## src/rtl/udp_report_tx.sv

```systemverilog
// udp_report_tx: serialises 32-bit order-book words into UDP payload frames.
// Each frame is a 3-byte opcode followed by big-endian words; tlast marks the
// final byte. A frame closes on a tlast word, on the dump sentinel, or when it
// reaches MAX_WORDS words. Header bytes are added downstream by the UDP TX core.
module udp_report_tx #(
    parameter logic [23:0] OP_DUMP_RSP  = 24'hF0E0D0,
    parameter logic [23:0] OP_TRADE_RPT = 24'hFED001,
    parameter int          MAX_WORDS    = 64,
    parameter logic [31:0] SENTINEL     = 32'hFFFF_FFFF
) (
    input  logic        clk_udp,
    input  logic        rst_udp,
    input  logic [31:0] s_word_tdata,
    input  logic        s_word_tvalid,
    input  logic        s_word_tlast,
    input  logic        s_word_is_dump,
    output logic        s_word_tready,
    output logic [7:0]  m_axis_tdata,
    output logic        m_axis_tvalid,
    output logic        m_axis_tlast,
    input  logic        m_axis_tready,
    output logic        o_busy,
    output logic [15:0] o_frame_count
);

    typedef enum logic [1:0] {
        ST_IDLE,
        ST_OPC,
        ST_WORD,
        ST_FETCH
    } state_t;

    localparam logic [8:0] MAX_W9 = 9'(MAX_WORDS);

    state_t      state;
    logic [1:0]  byte_idx;
    logic [31:0] word_q;
    logic        dump_q;
    logic [7:0]  wcnt;
    logic        end_q;

    logic        word_hs;
    logic        byte_hs;
    logic [8:0]  wcnt_next;

    // Opcode byte idx (0 = most significant) for the selected frame type.
    function automatic logic [7:0] opc_byte(input logic is_dump, input logic [1:0] idx);
        logic [23:0] opc;
        opc = is_dump ? OP_DUMP_RSP : OP_TRADE_RPT;
        case (idx)
            2'd0:    return opc[23:16];
            2'd1:    return opc[15:8];
            default: return opc[7:0];
        endcase
    endfunction

    // Word byte idx in big-endian order (0 = bits [31:24]).
    function automatic logic [7:0] word_byte(input logic [31:0] w, input logic [1:0] idx);
        case (idx)
            2'd0:    return w[31:24];
            2'd1:    return w[23:16];
            2'd2:    return w[15:8];
            default: return w[7:0];
        endcase
    endfunction

    // NOTE: tready is the only combinational output; it is gated by rst_udp so
    // the source never sees an accept while the FSM is being forced to IDLE.
    assign s_word_tready = !rst_udp && ((state == ST_IDLE) || (state == ST_FETCH));
    assign word_hs       = s_word_tvalid & s_word_tready;
    assign byte_hs       = m_axis_tvalid & m_axis_tready;
    assign wcnt_next     = {1'b0, wcnt} + 9'd1;

    // Framing FSM with registered AXI-stream outputs and frame statistics.
    // NOTE: all state here uses non-blocking assignments so every register
    // samples pre-edge values, independent of statement order.
    always_ff @(posedge clk_udp) begin
        if (rst_udp) begin
            state         <= ST_IDLE;
            byte_idx      <= 2'd0;
            word_q        <= 32'd0;
            dump_q        <= 1'b0;
            wcnt          <= 8'd0;
            end_q         <= 1'b0;
            m_axis_tdata  <= 8'd0;
            m_axis_tvalid <= 1'b0;
            m_axis_tlast  <= 1'b0;
            o_busy        <= 1'b0;
            o_frame_count <= 16'd0;
        end else begin
            case (state)
                ST_IDLE: begin
                    if (word_hs) begin
                        word_q        <= s_word_tdata;
                        dump_q        <= s_word_is_dump;
                        wcnt          <= 8'd1;
                        end_q         <= s_word_tlast
                                       | (s_word_is_dump & (s_word_tdata == SENTINEL))
                                       | (MAX_WORDS == 1);
                        byte_idx      <= 2'd0;
                        m_axis_tdata  <= opc_byte(s_word_is_dump, 2'd0);
                        m_axis_tvalid <= 1'b1;
                        m_axis_tlast  <= 1'b0;
                        o_busy        <= 1'b1;
                        state         <= ST_OPC;
                    end
                end

                ST_OPC: begin
                    if (byte_hs) begin
                        if (byte_idx == 2'd2) begin
                            byte_idx     <= 2'd0;
                            m_axis_tdata <= word_byte(word_q, 2'd0);
                            state        <= ST_WORD;
                        end else begin
                            byte_idx     <= byte_idx + 2'd1;
                            m_axis_tdata <= opc_byte(dump_q, byte_idx + 2'd1);
                        end
                    end
                end

                ST_WORD: begin
                    if (byte_hs) begin
                        if (byte_idx == 2'd3) begin
                            m_axis_tvalid <= 1'b0;
                            m_axis_tlast  <= 1'b0;
                            if (end_q) begin
                                o_frame_count <= o_frame_count + 16'd1;
                                o_busy        <= 1'b0;
                                state         <= ST_IDLE;
                            end else begin
                                state <= ST_FETCH;
                            end
                        end else begin
                            byte_idx     <= byte_idx + 2'd1;
                            m_axis_tdata <= word_byte(word_q, byte_idx + 2'd1);
                            m_axis_tlast <= end_q && (byte_idx == 2'd2);
                        end
                    end
                end

                ST_FETCH: begin
                    // The opcode chosen at frame start stays; is_dump is ignored here.
                    if (word_hs) begin
                        word_q        <= s_word_tdata;
                        wcnt          <= wcnt + 8'd1;
                        end_q         <= s_word_tlast
                                       | (dump_q & (s_word_tdata == SENTINEL))
                                       | (wcnt_next == MAX_W9);
                        byte_idx      <= 2'd0;
                        m_axis_tdata  <= word_byte(s_word_tdata, 2'd0);
                        m_axis_tvalid <= 1'b1;
                        m_axis_tlast  <= 1'b0;
                        state         <= ST_WORD;
                    end
                end

                default: state <= ST_IDLE;
            endcase
        end
    end

endmodule

```

## config.mk

```make
export PLATFORM = ihp-sg13g2
export DESIGN_NAME = udp_report_tx
export DESIGN_NICKNAME = d
export VERILOG_FILES = /design/src/rtl/udp_report_tx.sv
export SDC_FILE = /design/constraint.sdc
export NUM_CORES = 1
export LEC_CHECK = 0
export BUFFER_PORTS_ARGS = -buffer_cell sg13g2_buf_2
export CAP_MARGIN = 20
export CORE_MARGIN = 30
export CORE_UTILIZATION = 52
export DETAILED_ROUTE_END_ITERATION = 12
export MAX_ROUTING_LAYER = Metal4
export PLACE_DENSITY = 0.78
export SYNTH_ARGS = -nofsm -noshare
export SYNTH_HDL_FRONTEND = slang
export SYNTH_SLANG_ARGS = --single-unit
export TNS_END_PERCENT = 20
```

## constraint.sdc

```tcl
create_clock -name clk_udp -period 1.2 [get_ports clk_udp]
set_input_delay 0.24 -clock clk_udp [delete_from_list [all_inputs] [get_ports clk_udp]]
set_output_delay 0.24 -clock clk_udp [all_outputs]
set_load 0.01 [all_outputs]
```

## ihp-sg13g2_excerpts/config.mk

```make
# Excerpt of ihp-sg13g2/config.mk
# The design's config.mk overrides what is set with ?=.
export DONT_USE_CELLS += \
sg13g2_lgcp_1 \
sg13g2_sighold \
sg13g2_slgcp_1 \
sg13g2_dfrbp_2
export IO_PLACER_V ?= Metal2
export IO_PLACER_H ?= Metal3
export CORE_MARGIN ?= 17.5
export PLACE_DENSITY ?= 0.65
export MIN_ROUTING_LAYER    ?= Metal2
export MAX_ROUTING_LAYER    ?= Metal5
```

## ihp-sg13g2_excerpts/tech.lef

```lef
# Excerpt of ihp-sg13g2/lef/sg13g2_tech.lef
LAYER Metal1
  TYPE ROUTING ;
  DIRECTION HORIZONTAL ;
  PITCH 0.42 ;
  WIDTH 0.16 ;
END Metal1
LAYER Metal2
  TYPE ROUTING ;
  DIRECTION VERTICAL ;
  PITCH 0.48 ;
  WIDTH 0.20 ;
END Metal2
LAYER Metal3
  TYPE ROUTING ;
  DIRECTION HORIZONTAL ;
  PITCH 0.42 ;
  WIDTH 0.20 ;
END Metal3
LAYER Metal4
  TYPE ROUTING ;
  DIRECTION VERTICAL ;
  PITCH 0.48 ;
  WIDTH 0.20 ;
END Metal4
LAYER Metal5
  TYPE ROUTING ;
  DIRECTION HORIZONTAL ;
  PITCH 0.42 ;
  WIDTH 0.20 ;
END Metal5
# Excerpt of ihp-sg13g2/lef/sg13g2_stdcell.lef
SITE CoreSite
  CLASS CORE ;
  SIZE 0.48 BY 3.78 ;
END CoreSite
```

## ihp-sg13g2_excerpts/setRC.tcl

```tcl
# Excerpt of ihp-sg13g2/setRC.tcl
# Resistance in kohm and capacitance in pF, per um of wire. Final timing uses extracted values instead.
set_layer_rc -layer Metal2 -resistance 2.53519E-03 -capacitance 1.69121E-04
set_layer_rc -layer Metal3 -resistance 1.54329E-03 -capacitance 1.82832E-04
set_layer_rc -layer Metal4 -resistance 6.31424E-04 -capacitance 1.66454E-04
set_layer_rc -layer Metal5 -resistance 6.84051E-04 -capacitance 8.57431E-05
set_wire_rc -signal -resistance 2.07259E-03 -capacitance 1.73072E-04
set_wire_rc -clock -resistance 2.48603E-03 -capacitance 1.44812E-04
```

## ihp-sg13g2_excerpts/cells.lib

```liberty
/* Excerpt of the cell library that the flow read, with its values unchanged. Cells: for some kinds
   of gate, the type with the most total area after synthesis of run 1. It also covers part of the
   worst setup path after layout of run 1. Delay tables are given for some arcs of that path, cut to
   the rows and columns near its slews and loads. Everything else is left out. */
/* ihp-sg13g2/lib/sg13g2_stdcell_typ_1p20V_25C.lib */
library (sg13g2_stdcell_typ_1p20V_25C) {
  delay_model : table_lookup;
  capacitive_load_unit (1,pf);
  leakage_power_unit : "1pW";
  time_unit : "1ns";
  voltage_unit : "1V";
  nom_temperature : 25;
  nom_voltage : 1.2;
  operating_conditions (sg13g2_stdcell_typ_1p20V_25C) {
    process : 1;
    temperature : 25;
    voltage : 1.2;
  }
  lu_table_template (TIMING_DELAY_7x7ds1) {
    variable_1 : input_net_transition;
    variable_2 : total_output_net_capacitance;
  }
  cell (sg13g2_buf_1) {
    area : 7.2576;
    pin (X) {
      direction : "output";
      function : "A";
      timing () {
        related_pin : "A";
        timing_sense : positive_unate;
        timing_type : combinational;
        cell_rise (TIMING_DELAY_7x7ds1) {
          index_1 ("0.174, 0.3294");
          index_2 ("0.001, 0.0234");
          values ( \
            "0.103788, 0.170779", \
            "0.132908, 0.202704" \
          );
        }
      }
    }
    pin (A) {
      direction : "input";
      capacitance : 0.00226339;
      rise_capacitance : 0.00229273;
      fall_capacitance : 0.00223405;
    }
  }
  cell (sg13g2_dfrbpq_1) {
    area : 48.9888;
    cell_leakage_power : 510.516;
    pin (Q) {
      direction : "output";
      function : "IQ";
    }
    pin (CLK) {
      direction : "input";
      capacitance : 0.00276968;
      rise_capacitance : 0.00296935;
      fall_capacitance : 0.00253673;
    }
    pin (D) {
      direction : "input";
      capacitance : 0.00141962;
      rise_capacitance : 0.00140953;
      fall_capacitance : 0.00142972;
    }
    pin (RESET_B) {
      direction : "input";
      capacitance : 0.00508666;
      rise_capacitance : 0.00509659;
      fall_capacitance : 0.00507838;
    }
    ff (IQ,IQN) {
      clear : "RESET_B'";
      clocked_on : "CLK";
      next_state : "D";
    }
  }
  cell (sg13g2_nand2_1) {
    area : 7.2576;
    cell_leakage_power : 81.2456;
    pin (Y) {
      direction : "output";
      function : "!(A*B)";
      timing () {
        related_pin : "B";
        timing_sense : negative_unate;
        timing_type : combinational;
        cell_fall (TIMING_DELAY_7x7ds1) {
          index_1 ("0.0186, 0.0966, 0.174");
          index_2 ("0.001, 0.0234");
          values ( \
            "0.0350609, 0.128175", \
            "0.0596944, 0.16506", \
            "0.0739712, 0.196359" \
          );
        }
      }
    }
    pin (A) {
      direction : "input";
      capacitance : 0.00288593;
      rise_capacitance : 0.00292764;
      fall_capacitance : 0.00284422;
    }
    pin (B) {
      direction : "input";
      capacitance : 0.00297812;
      rise_capacitance : 0.00309603;
      fall_capacitance : 0.0028602;
    }
  }
  cell (sg13g2_nor4_2) {
    area : 21.7728;
    pin (Y) {
      direction : "output";
      function : "!(A+B+C+D)";
      timing () {
        related_pin : "A";
        timing_sense : negative_unate;
        timing_type : combinational;
        cell_rise (TIMING_DELAY_7x7ds1) {
          index_1 ("0.0186, 0.0966");
          index_2 ("0.001, 0.0468");
          values ( \
            "0.111204, 0.386114", \
            "0.13666, 0.41212" \
          );
        }
      }
    }
    pin (A) {
      direction : "input";
      capacitance : 0.00575888;
      rise_capacitance : 0.00569235;
      fall_capacitance : 0.0058254;
    }
    pin (B) {
      direction : "input";
      capacitance : 0.00571716;
      rise_capacitance : 0.00569981;
      fall_capacitance : 0.0057345;
    }
    pin (C) {
      direction : "input";
      capacitance : 0.00567206;
      rise_capacitance : 0.00570015;
      fall_capacitance : 0.00564397;
    }
    pin (D) {
      direction : "input";
      capacitance : 0.00553397;
      rise_capacitance : 0.00571868;
      fall_capacitance : 0.00534926;
    }
  }
  cell (sg13g2_o21ai_1) {
    area : 9.072;
    cell_leakage_power : 126.64;
    pin (Y) {
      direction : "output";
      function : "!((A1+A2)*B1)";
    }
    pin (A1) {
      direction : "input";
      capacitance : 0.00337155;
      rise_capacitance : 0.00346418;
      fall_capacitance : 0.00327892;
    }
    pin (A2) {
      direction : "input";
      capacitance : 0.0033406;
      rise_capacitance : 0.00352754;
      fall_capacitance : 0.00315366;
    }
    pin (B1) {
      direction : "input";
      capacitance : 0.00320963;
      rise_capacitance : 0.00329962;
      fall_capacitance : 0.00311964;
    }
  }
  cell (sg13g2_or4_2) {
    area : 16.3296;
    pin (X) {
      direction : "output";
      function : "(A+B+C+D)";
      timing () {
        related_pin : "A";
        timing_sense : positive_unate;
        timing_type : combinational;
        cell_fall (TIMING_DELAY_7x7ds1) {
          index_1 ("0.0186, 0.0966, 0.174");
          index_2 ("0.001, 0.0468, 0.078");
          values ( \
            "0.231704, 0.337034, 0.381946", \
            "0.257882, 0.363022, 0.408834", \
            "0.277402, 0.382876, 0.428377" \
          );
        }
      }
    }
    pin (A) {
      direction : "input";
      capacitance : 0.00256792;
      rise_capacitance : 0.0025786;
      fall_capacitance : 0.00255723;
    }
    pin (B) {
      direction : "input";
      capacitance : 0.00249513;
      rise_capacitance : 0.00252724;
      fall_capacitance : 0.00246302;
    }
    pin (C) {
      direction : "input";
      capacitance : 0.0024635;
      rise_capacitance : 0.00251222;
      fall_capacitance : 0.00241478;
    }
    pin (D) {
      direction : "input";
      capacitance : 0.00237806;
      rise_capacitance : 0.00248319;
      fall_capacitance : 0.00227294;
    }
  }
}
```

== Cells and area after synthesis of run 1, for the excerpt's cell types ==
Instances and area
  dfrbpq_1: count 73, area 3576.2 um2
  o21ai_1: count 60, area 544.3 um2
  nand2_1: count 48, area 348.4 um2
  buf_1: count 19, area 137.9 um2
  nor4_2: count 2, area 43.5 um2
  or4_2: count 1, area 16.3 um2
  types not in the excerpt (26): count 262, area 2630.8 um2
  total: count 465, area 7297.5 um2

== Slew, load and delay along the final worst setup path of run 1 ==
Extracted parasitics: loads include the wires, and delays are computed at the effective capacitance, not at the whole load.
Start of the path
  path type: register -> register
  clock arrival at the launching flip-flop: 0.3310 ns
Arcs
  dfrbpq_2: timing arc CLK->Q, edge in and out rise->fall, input wire delay 0.0000 ns, input transition 0.0319 ns, load capacitance 0.0122 pF, arc delay 0.1885 ns
  nand2b_2: timing arc A_N->Y, edge in and out fall->fall, input wire delay 0.0000 ns, input transition 0.0321 ns, load capacitance 0.0063 pF, arc delay 0.1029 ns
  or4_2: timing arc A->X, edge in and out fall->fall, input wire delay 0.0000 ns, input transition 0.0360 ns, load capacitance 0.0099 pF, arc delay 0.2580 ns
  nor4_2: timing arc A->Y, edge in and out fall->rise, input wire delay 0.0001 ns, input transition 0.0624 ns, load capacitance 0.0132 pF, arc delay 0.1985 ns
  buf_1: timing arc A->X, edge in and out rise->rise, input wire delay 0.0001 ns, input transition 0.1765 ns, load capacitance 0.0049 pF, arc delay 0.1160 ns
  nand2_1: timing arc B->Y, edge in and out rise->fall, input wire delay 0.0000 ns, input transition 0.0353 ns, load capacitance 0.0086 pF, arc delay 0.0729 ns
  mux2_1: timing arc S->X, edge in and out fall->rise, input wire delay 0.0001 ns, input transition 0.0708 ns, load capacitance 0.0019 pF, arc delay 0.1407 ns
At the end point
  arrival: 1.4089 ns
  required time: 1.4179 ns
  path slack: 0.0090 ns

==> results_dict.tcl, run 1 <==
set metrics [dict create \
    status "finished, violations left" \
    violations "max-fanout violations" \
    drtIter0Drc 197 \
    rsz0062_at_grt "yes" \
    via_count 3750 \
    final_util 0.6672 \
    wl_metal4_um 770 \
    drc 0 \
    final_nets 705 \
    syn-mean-instance-area_sq_um 15.69 \
    power_frac_comb 0.099 \
    metal3_usage 0.09994 \
    pin_count 66 \
    clkSinkCount 73 \
    hp-class "input pin to flop" \
    pwr-share-seq 0.612 \
    synthToLayoutAreaGrowth_pct 26.50 \
    port_buffers 65 \
    synth_area_sq_um 7298 \
    p_int_mw 4.746 \
    preCtsSetupSlack_ps -97.80 \
    final_antenna_net_count 0 \
    synthCells 465 \
    clk_latency_ps 330 \
    ys_types 32 \
    final_cell_mix "buf_2 (78), tiehi (73), dfrbpq_1 (69), o21ai_1 (60), buf_1 (55)" \
    overflow 0 \
    ys_ff_latch 73 \
    cap_violations 0 \
    start_util 0.5274 \
    routedWlPerCell_um 22.80 \
    cp_max_fo 3 \
    slew_violations 0 \
    antenna_found_initial 0 \
    max_slew_margin 0.9105 \
    wl_metal2_um 8150 \
    hold_buffers 0 \
    critPathArrivalTime_ps 1410 \
    finalWeightedCongestion 0.6355 \
    cts_tree "done" \
    fmax_ghz 0.8396 \
    tap_cells 0 \
    drive_above_1_share 0.1830 \
    p_per_area_nw_per_um2 624.4 \
    endpoint_kind "flop" \
    n_antenna_cell 0 \
    worst_pin_slew_ps 224.4 \
    final_common_cell "buf_2" \
    grt_pass1_vias 3818 \
    fp.dieH_um 178.5 \
    hold_violations 0 \
    cts_buffer_depth 2 \
    switching_power_mw 1.018 \
    grt_max_degree 17 \
    switching_share 0.1766 \
    drt-pass1-iter-count 4 \
    die_x_um 178.5 \
    ys_warn_count 1 \
    route.metal3.wl_um 6403 \
    dp_hpwl_um 12420 \
    path_class "flop to flop" \
    grt_pass1_wl_um 24130 \
    skew_ps 6.889 \
    setup-violations-final 0 \
    fin_tns_setup_ps 0 \
    p_clk_frac 0.289 \
    clk_pin_slew_ps 30 \
    gr-usage-metal2 0.1707 \
    drv_fanout 1 \
    fp.coreArea_sq_um 13840 \
    startpoint_type "flop" \
    floorplan.rows 31 \
    htree_levels 4 \
    peakVddDrop_uv 8185 \
    dieArea_sq_um 31850 \
    setup_ws_ps 8.998 \
    period_minus_slack_ps 1191 \
    cts_buffers 17 \
    cts_root_buf "buf_4" \
    grtUsagemetal4 0.001554 \
    final_cell_count_no_fill 672 \
    top_usage_layer "Metal2" \
    synth_ff_type "dfrbpq_1" \
    vias_per_cell 5.580 \
    yosysSeqAreaShare 0.4901 \
    power_leakage_nw 336.0 \
    wl_um 15320 \
    total_power_mw 5.764 \
    track_usage 0.09151 \
    dp_cells 641 \
    period_share 0.9925 \
    worst_ep_required_time_ps 1420 \
]
-- final cells by class --
cell class	instances	area, sq um
Inverter	14	79.83
Timing Repair Buffer	145	1308
Sequential cell	73	3583
Clock inverter	7	38.10
Clock buffer	17	391.9
Tie cell	73	529.8
Fill cell	698	4605
Multi-Input combinational cell	343	3300
-- synth_stat cells (2+ instances only) --
library cell | number | area share
dfrbpq_1 | 73 | 0.49
o21ai_1 | 60 | 0.075
nand2_1 | 48 | 0.048
nor2_1 | 41 | 0.041
nand2b_1 | 38 | 0.047
a21oi_1 | 24 | 0.030
buf_1 | 19 | 0.019
nor2b_1 | 17 | 0.021
nand3_1 | 15 | 0.019
nand4_1 | 15 | 0.022
inv_1 | 14 | 0.010
nor3_1 | 13 | 0.016
xor2_1 | 13 | 0.026
a221oi_1 | 10 | 0.020
buf_2 | 10 | 0.012
and2_1 | 8 | 0.0099
mux2_1 | 8 | 0.020
xnor2_1 | 8 | 0.016
or2_1 | 7 | 0.0087
nor4_1 | 6 | 0.0090
buf_8 | 5 | 0.016
nor2_2 | 2 | 0.0030
nor4_2 | 2 | 0.0060
-- metrics by stage --
step                      hold WS, ps  instance area (sq um)
final                           76.03                   9232
after global routing            44.37                   9232
after CTS                       51.10                   9123
after detailed placement        290.4                   8687
after global placement          288.2                   8687
after floorplan                 274.7                   7820
-- registers in the layout, summed over array words and instances, names as in the netlist --
signal,cells
word_q,32
wcnt,8
o_frame_count,16
m_axis_tvalid,1
byte_idx,2
end_q,1
m_axis_tdata,8
state,2
o_busy,1
m_axis_tlast,1
dump_q,1
-- kinds of logic (layout without fill, tap and decap cells) --
group	count (synthesis)	after routing	share of synthesized area
multiplexers	8	8	0.01989
flip-flops	73	73	0.4901
buffers and inverters	48	183	0.05793
AO/OA/AOI/OAI	96	96	0.1275
XOR/XNOR	21	21	0.04177
other	1	73	0.0009945
AND/OR/NAND/NOR	218	218	0.2618
-- path summary, 6_finish.rpt --
path                    start                 to  slack, ps  cells past startpoint
max                  state[0]  o_frame_count[14]          9                      6
min reg2reg        word_q[26]         word_q[26]        300                      2
min          s_word_tdata[19]         word_q[19]         80                      3
max reg2reg          state[0]  o_frame_count[14]          9                      6
-- what timing repair did --
action,4_1_cts,5_1_grt
pin swaps,2,10
gates resized for setup,3,18
setup buffers,0,7
endpoints found under the setup margin,2,44
-- routing by layer --
metal / part of all wire / vias up
Metal1: - / 1982
Metal2: 0.53 / 1655
Metal3: 0.42 / 113
Metal4: 0.050 / 0
Metal5: 0 / -
-- critical path, cell delays in order (launching register included) --
cell	delay, ps
dfrbpq_2	190
nand2b_2	100
or4_2	260
nor4_2	200
buf_1	120
nand2_1	70
mux2_1	140
-- power groups by stage --
stage          sequential (mW)  combinational [mW]  clock (mW)
2_1_floorplan             3.55               0.348           0
3_3_place_gp              3.55               0.537           0
3_5_place_dp              3.56               0.550           0
4_1_cts                   3.53               0.554        1.70
5_1_grt                   3.53               0.636        1.80
6_report                  3.53               0.571        1.67
Power figures use the tool's default switching activity.
==> run 2: changes to the inputs <==
- ABC_AREA: unset -> 1
- CORE_UTILIZATION: 52 -> 51
- HOLD_SLACK_MARGIN: unset -> 0.06
==> results_dict.tcl, run 2 <==
set metrics [dict create \
    drc 0 \
    synth.most_common_cell "inv_1" \
    status "finished, violations left" \
    syn-mean-instance-area_sq_um 14.84 \
    dp_hpwl_um 12190 \
    worst_ep_required_time_ps 1420 \
    slew_violations 0 \
    cts_buffer_depth 2 \
    worst_pin_slew_ps 275.4 \
    max_slew_margin 0.8902 \
    reg_top3 "word_q x32, o_frame_count x16" \
    finalWeightedCongestion 0.6544 \
    endpoint_kind "flop" \
    rsz0062_at_grt "yes" \
    skew_ps 4.670 \
    synth_top_area_share 0.5286 \
    track_usage 0.09705 \
    p_per_area_nw_per_um2 606.2 \
    yosysSeqAreaShare 0.5286 \
    hp-class "input pin to flop" \
    final_common_cell "buf_1" \
    r2r-end "o_frame_count[15]" \
    synth_ff_type "dfrbpq_1" \
    clkSinkCount 73 \
    largest-register "word_q" \
    hold_violations 0 \
    port_buffers 65 \
    drtIter0Drc 226 \
    power_leakage_nw 270.6 \
    muxShareOfSynthArea 0 \
    wl_metal2_um 8986 \
    synthCells 456 \
    tap_cells 0 \
    reg2reg_slack_ps -230 \
    grt_pass1_wl_um 24880 \
    setup-violations-final 28 \
    fp.dieH_um 175.2 \
    wl_um 16100 \
    cap_violations 0 \
    total_power_mw 5.852 \
    pin_count 66 \
    synthToLayoutAreaGrowth_pct 42.69 \
    cts_buffers 17 \
    antenna_found_initial 0 \
    grt_max_degree 17 \
    fmax_ghz 0.6974 \
    wl_metal4_um 469 \
    drt-pass1-iter-count 4 \
    routedWlPerCell_um 22.05 \
    htree_levels 4 \
    dieArea_sq_um 30690 \
    cp_max_fo 5 \
    ys_ff_latch 73 \
    floorplan.rows 30 \
    clk_latency_ps 340 \
    path_class "flop to flop" \
    route.metal3.wl_um 6642 \
    final_antenna_net_count 0 \
    critPathArrivalTime_ps 1650 \
    clk_pin_slew_ps 30 \
    synth_top_area_cell "dfrbpq_1" \
    n_fill_cell 603 \
    cts_root_buf "buf_4" \
    drv_fanout 1 \
    ys_types 27 \
    period_minus_slack_ps 1434 \
    setup.worst_path.end "o_frame_count[15]" \
    r2r_cells 12 \
    ys_warn_count 1 \
    period_share 1.195 \
    die_x_um 175.2 \
    fp.coreArea_sq_um 13010 \
    r2r-start "state[1]" \
    synth-simple-area-share 0.2253 \
    final_nets 755 \
    synth_area_sq_um 6766 \
    setup_ws_ps -233.8 \
    crit_start "state[1]" \
    synth_comb_area_leader "simple AND/OR/NAND/NOR gates" \
    final_cell_mix "buf_1 (89), buf_2 (86), inv_1 (76), tiehi (73), dfrbpq_1 (71)" \
    synth_xor_area_frac 0.002145 \
    drive_above_1_share 0.2370 \
    via_count 3879 \
    n_antenna_cell 0 \
    grt_pass1_vias 3954 \
    largest_reg_flops 32 \
    synth-compound-area-share 0.1568 \
    cts_tree "done" \
    overflow 0 \
    start_util 0.5201 \
    synth_area_leaders "dfrbpq_1 (53%), o21ai_1 (7.4%), inv_1 (6.2%), nand3_1 (5.2%), nor2_1 (4.7%)" \
    violations "max-fanout violations, negative setup slack" \
    vias_per_cell 5.314 \
    startpoint_type "flop" \
    synth_common_cells "inv_1 (77), dfrbpq_1 (73), o21ai_1 (55), nor2_1 (44), nand3_1 (39)" \
    peakVddDrop_uv 13310 \
    fin_tns_setup_ps -2216 \
]
-- run 2: changes by cell type after synthesis, moves of 9 or more --
cell / change
a21oi_1: +9
a22oi_1: +9
buf_2: -9
inv_1: +63
nand2_1: -15
nand2b_1: -38
nand3_1: +24
nor2b_1: -10
nor3_1: +10
xor2_1: -13
-- run 2: routing by layer --
metal	track usage	part of all wire
Metal2	0.1784	0.56
Metal5	-	0
Metal3	0.1093	0.41
Metal4	0	0.029
-- run 2: power by group --
part	internal [mW]	total (mW)	switching [mW]
sequential	3.46	3.52	0.0541
clock	1.10	1.79	0.690
combinational	0.253	0.547	0.294
total	4.81	5.85	1.04
-- run 2: cell type report --
type | count | area, sq um | area share
Timing Repair Buffer | 187 | 1847 | 0.1913
Multi-Input combinational cell | 286 | 2743 | 0.2842
Clock inverter | 7 | 38.10 | 0.003947
Sequential cell | 73 | 3580 | 0.3708
Tie cell | 73 | 529.8 | 0.05488
Inverter | 79 | 466.3 | 0.04830
Clock buffer | 25 | 450.0 | 0.04661
-- run 2: how the worst min path moves through the flow --
stage	from	end	slack [ps]	depth (start not counted)
after detailed placement	word_q[10]	word_q[10]	290	2
after global placement	word_q[31]	word_q[31]	280	2
after floorplan	word_q[5]	word_q[5]	270	2
after CTS	s_word_tdata[15]	word_q[15]	70	3
final	s_word_tdata[15]	word_q[15]	80	3
after global routing	s_word_tdata[16]	word_q[16]	60	3
-- run 2: cell families after synthesis --
family          after synthesis
simple gates                176
buf+inv                      96
compound gates              109
xor+xnor                      1
flops                        73
other cells                   1
-- run 2: stage by stage --
stage | hold WS (ps) | std cells | area [sq um] | utilization | setup slack, ps
detailed placement | 287.6 | 683 | 8673 | 0.6667 | -318.0
CTS | 73.20 | 730 | 9439 | 0.7255 | -147.1
global placement | 283.9 | 682 | 8666 | 0.6661 | -249.8
floorplan | 266.2 | 528 | 7296 | - | -243.4
global route | 63.25 | 730 | 9654 | 0.7421 | -372.6
finish | 81.80 | 730 | 9654 | 0.7421 | -233.8
-- run 2: what timing repair did --
action,in CTS,in global routing
setup endpoints to repair,61,61
pin swaps,14,14
resized for setup,33,45
setup buffers,19,8
endpoints found under the hold margin,0,0
hold buffers,0,0
-- run 2: critical path, cell delays in order (launching register included) --
cell and delay [ps]:
dfrbpq_2 200, inv_4 30, nor2_2 60, nand2_2 60, nor2_2 90, nand3_1 140, nor3_2 110, nand3_1 120
nor3_2 180, nand3_1 140, nand2_1 80, nand2_2 60, nor2b_2 50
==> run 3: changes to the inputs <==
- ABC_AREA: 1 -> unset
- CORE_UTILIZATION: 51 -> 52
==> results_dict.tcl, run 3 (synthesized netlist as in run 1, its figures left out) <==
set metrics [dict create \
    status "finished, violations left" \
    violations "max-fanout violations" \
    drtIter0Drc 177 \
    clk_latency_ps 330 \
    floorplan.rows 31 \
    crit_start "state[1]" \
    cts_buffers 17 \
    fp.dieH_um 178.5 \
    final_cell_mix "buf_2 (82), tiehi (73), dfrbpq_1 (69), o21ai_1 (60), buf_1 (51)" \
    wl_um 15590 \
    final_cell_count_no_fill 677 \
    power_leakage_nw 331.4 \
    cts_tree "done" \
    n_antenna_cell 0 \
    drt-pass1-iter-count 4 \
    cap_violations 0 \
    vias_per_cell 5.520 \
    track_usage 0.09168 \
    largest_reg_flops 32 \
    grt_max_degree 17 \
    final_nets 710 \
    critPathArrivalTime_ps 940 \
    clk_pin_slew_ps 30 \
    final_area_sq_um 9357 \
    htree_levels 4 \
    antenna_found_initial 0 \
    start_util 0.5274 \
    preCtsSetupSlack_ps -97.80 \
    port_buffers 65 \
    slew_violations 0 \
    r2r-end "o_frame_count[9]" \
    grt_pass1_vias 3830 \
    tap_cells 0 \
    largest-register "word_q" \
    drv_fanout 1 \
    p_per_area_nw_per_um2 617.8 \
    path_class "flop to primary output" \
    dieArea_sq_um 31850 \
    max_slew_margin 0.9105 \
    setup-violations-final 0 \
    cts_root_buf "buf_4" \
    worst_ep_required_time_ps 960 \
    reg_top3 "word_q x32, o_frame_count x16" \
    setup_ws_ps 20.14 \
    period_minus_slack_ps 1180 \
    slowest_stage "dfrbpq_2" \
    hold_violations 0 \
    rsz0062_at_grt "yes" \
    die_x_um 178.5 \
    skew_ps 8.667 \
    via_count 3737 \
    r2r_cells 8 \
    final_common_cell "buf_2" \
    hp-class "input pin to flop" \
    clkSinkCount 73 \
    routedWlPerCell_um 23.02 \
    endpoint_kind "primary output" \
    peakVddDrop_uv 8444 \
    r2r-start "byte_idx[1]" \
    critPathMaxStageDelay_ps 200 \
    startpoint_type "flop" \
    drc 0 \
    fmax_ghz 0.8476 \
    dp_hpwl_um 12420 \
    setup.worst_path.end "s_word_tready" \
    dp_cells 641 \
    cp_common_cell "buf_2" \
    cp_max_fo 3 \
    overflow 0 \
    placed_cell_area_sq_um 8687 \
    drive_above_1_share 0.1994 \
    synthToLayoutAreaGrowth_pct 28.22 \
    pin_count 66 \
    fp.coreArea_sq_um 13840 \
    final_antenna_net_count 0 \
    period_share 0.9832 \
    reg2reg_slack_ps 20 \
    cts_buffer_depth 2 \
    worst_pin_slew_ps 224.3 \
    total_power_mw 5.781 \
    finalWeightedCongestion 0.6355 \
    crit_chain "xor2_1 > buf_2 > nor2_2 > buf_2" \
    grt_pass1_wl_um 24200 \
]
[run 3: changes by cell type in the layout (fill, tap and decap cells not counted), sizes merged, moves of 7 or more]
cell    before  now
a21oi       34   24
nor3        25   13
xor2         0   13
nand3       39   15
mux2         0    8
or2          0    7
xnor2        1    8
nand2b       0   39
a22oi       10    1
nor2b        8   17
inv         86   21
nand2       36   49
buf        212  162
[run 3: metrics by stage]
step	util	TNS, ps	hold WS [ps]
6_report	0.6762	0	73.04
3_5_place_dp	0.6279	-192.4	290.4
3_3_place_gp	0.6279	-113.7	288.2
2_1_floorplan	-	0	274.7
4_1_cts	0.6617	0	60.64
5_1_grt	0.6762	-1733	60.49
[run 3: layout make-up]
type / instances / area (sq um)
fill: 690 / 4480
sequential: 73 / 3583
multi-input combinational: 343 / 3337
timing repair buffer: 150 / 1397
tie: 73 / 529.8
clock buffer: 17 / 391.9
inverter: 14 / 79.83
clock inverter: 7 / 38.10
[run 3: worst max-delay path, delay by kind of cell, from the launching register on]
family	cells	cell delay [ps]
DFF	1	200
xor gates and xnor gates	1	160
buffers and inverters	2	220
and+or+nand+nor	1	30
[run 3: how the worst min path moves through the flow]
stage / startpoint / end / cells past startpoint
2_1_floorplan: word_q[26] / word_q[26] / 2
3_3_place_gp: word_q[27] / word_q[27] / 2
3_5_place_dp: word_q[27] / word_q[27] / 2
4_1_cts: s_word_tdata[5] / word_q[5] / 3
5_1_grt: s_word_tdata[18] / word_q[18] / 3
6_report: s_word_tdata[18] / word_q[18] / 3
[run 3: repair_timing]
action                                  in CTS  in global routing
pin swaps                                    2                 15
hold endpoints to repair                     2                  3
endpoints found under the setup margin       2                 44
gates resized for setup                      3                 30
setup buffers                                0                  7
hold buffers                                 2                  3
[run 3: power by group]
part           switching [mW]  internal, mW
clock                   0.646          1.02
combinational           0.322         0.265
sequential             0.0545          3.47
[run 3: per-layer routing]
metal,vias up,wire length [um],global-route usage
Metal3,97,6318,0.09994
Metal4,0,729,0.001554
Metal2,1652,8537,0.1712
Metal5,-,0,-
Metal1,1988,-,-
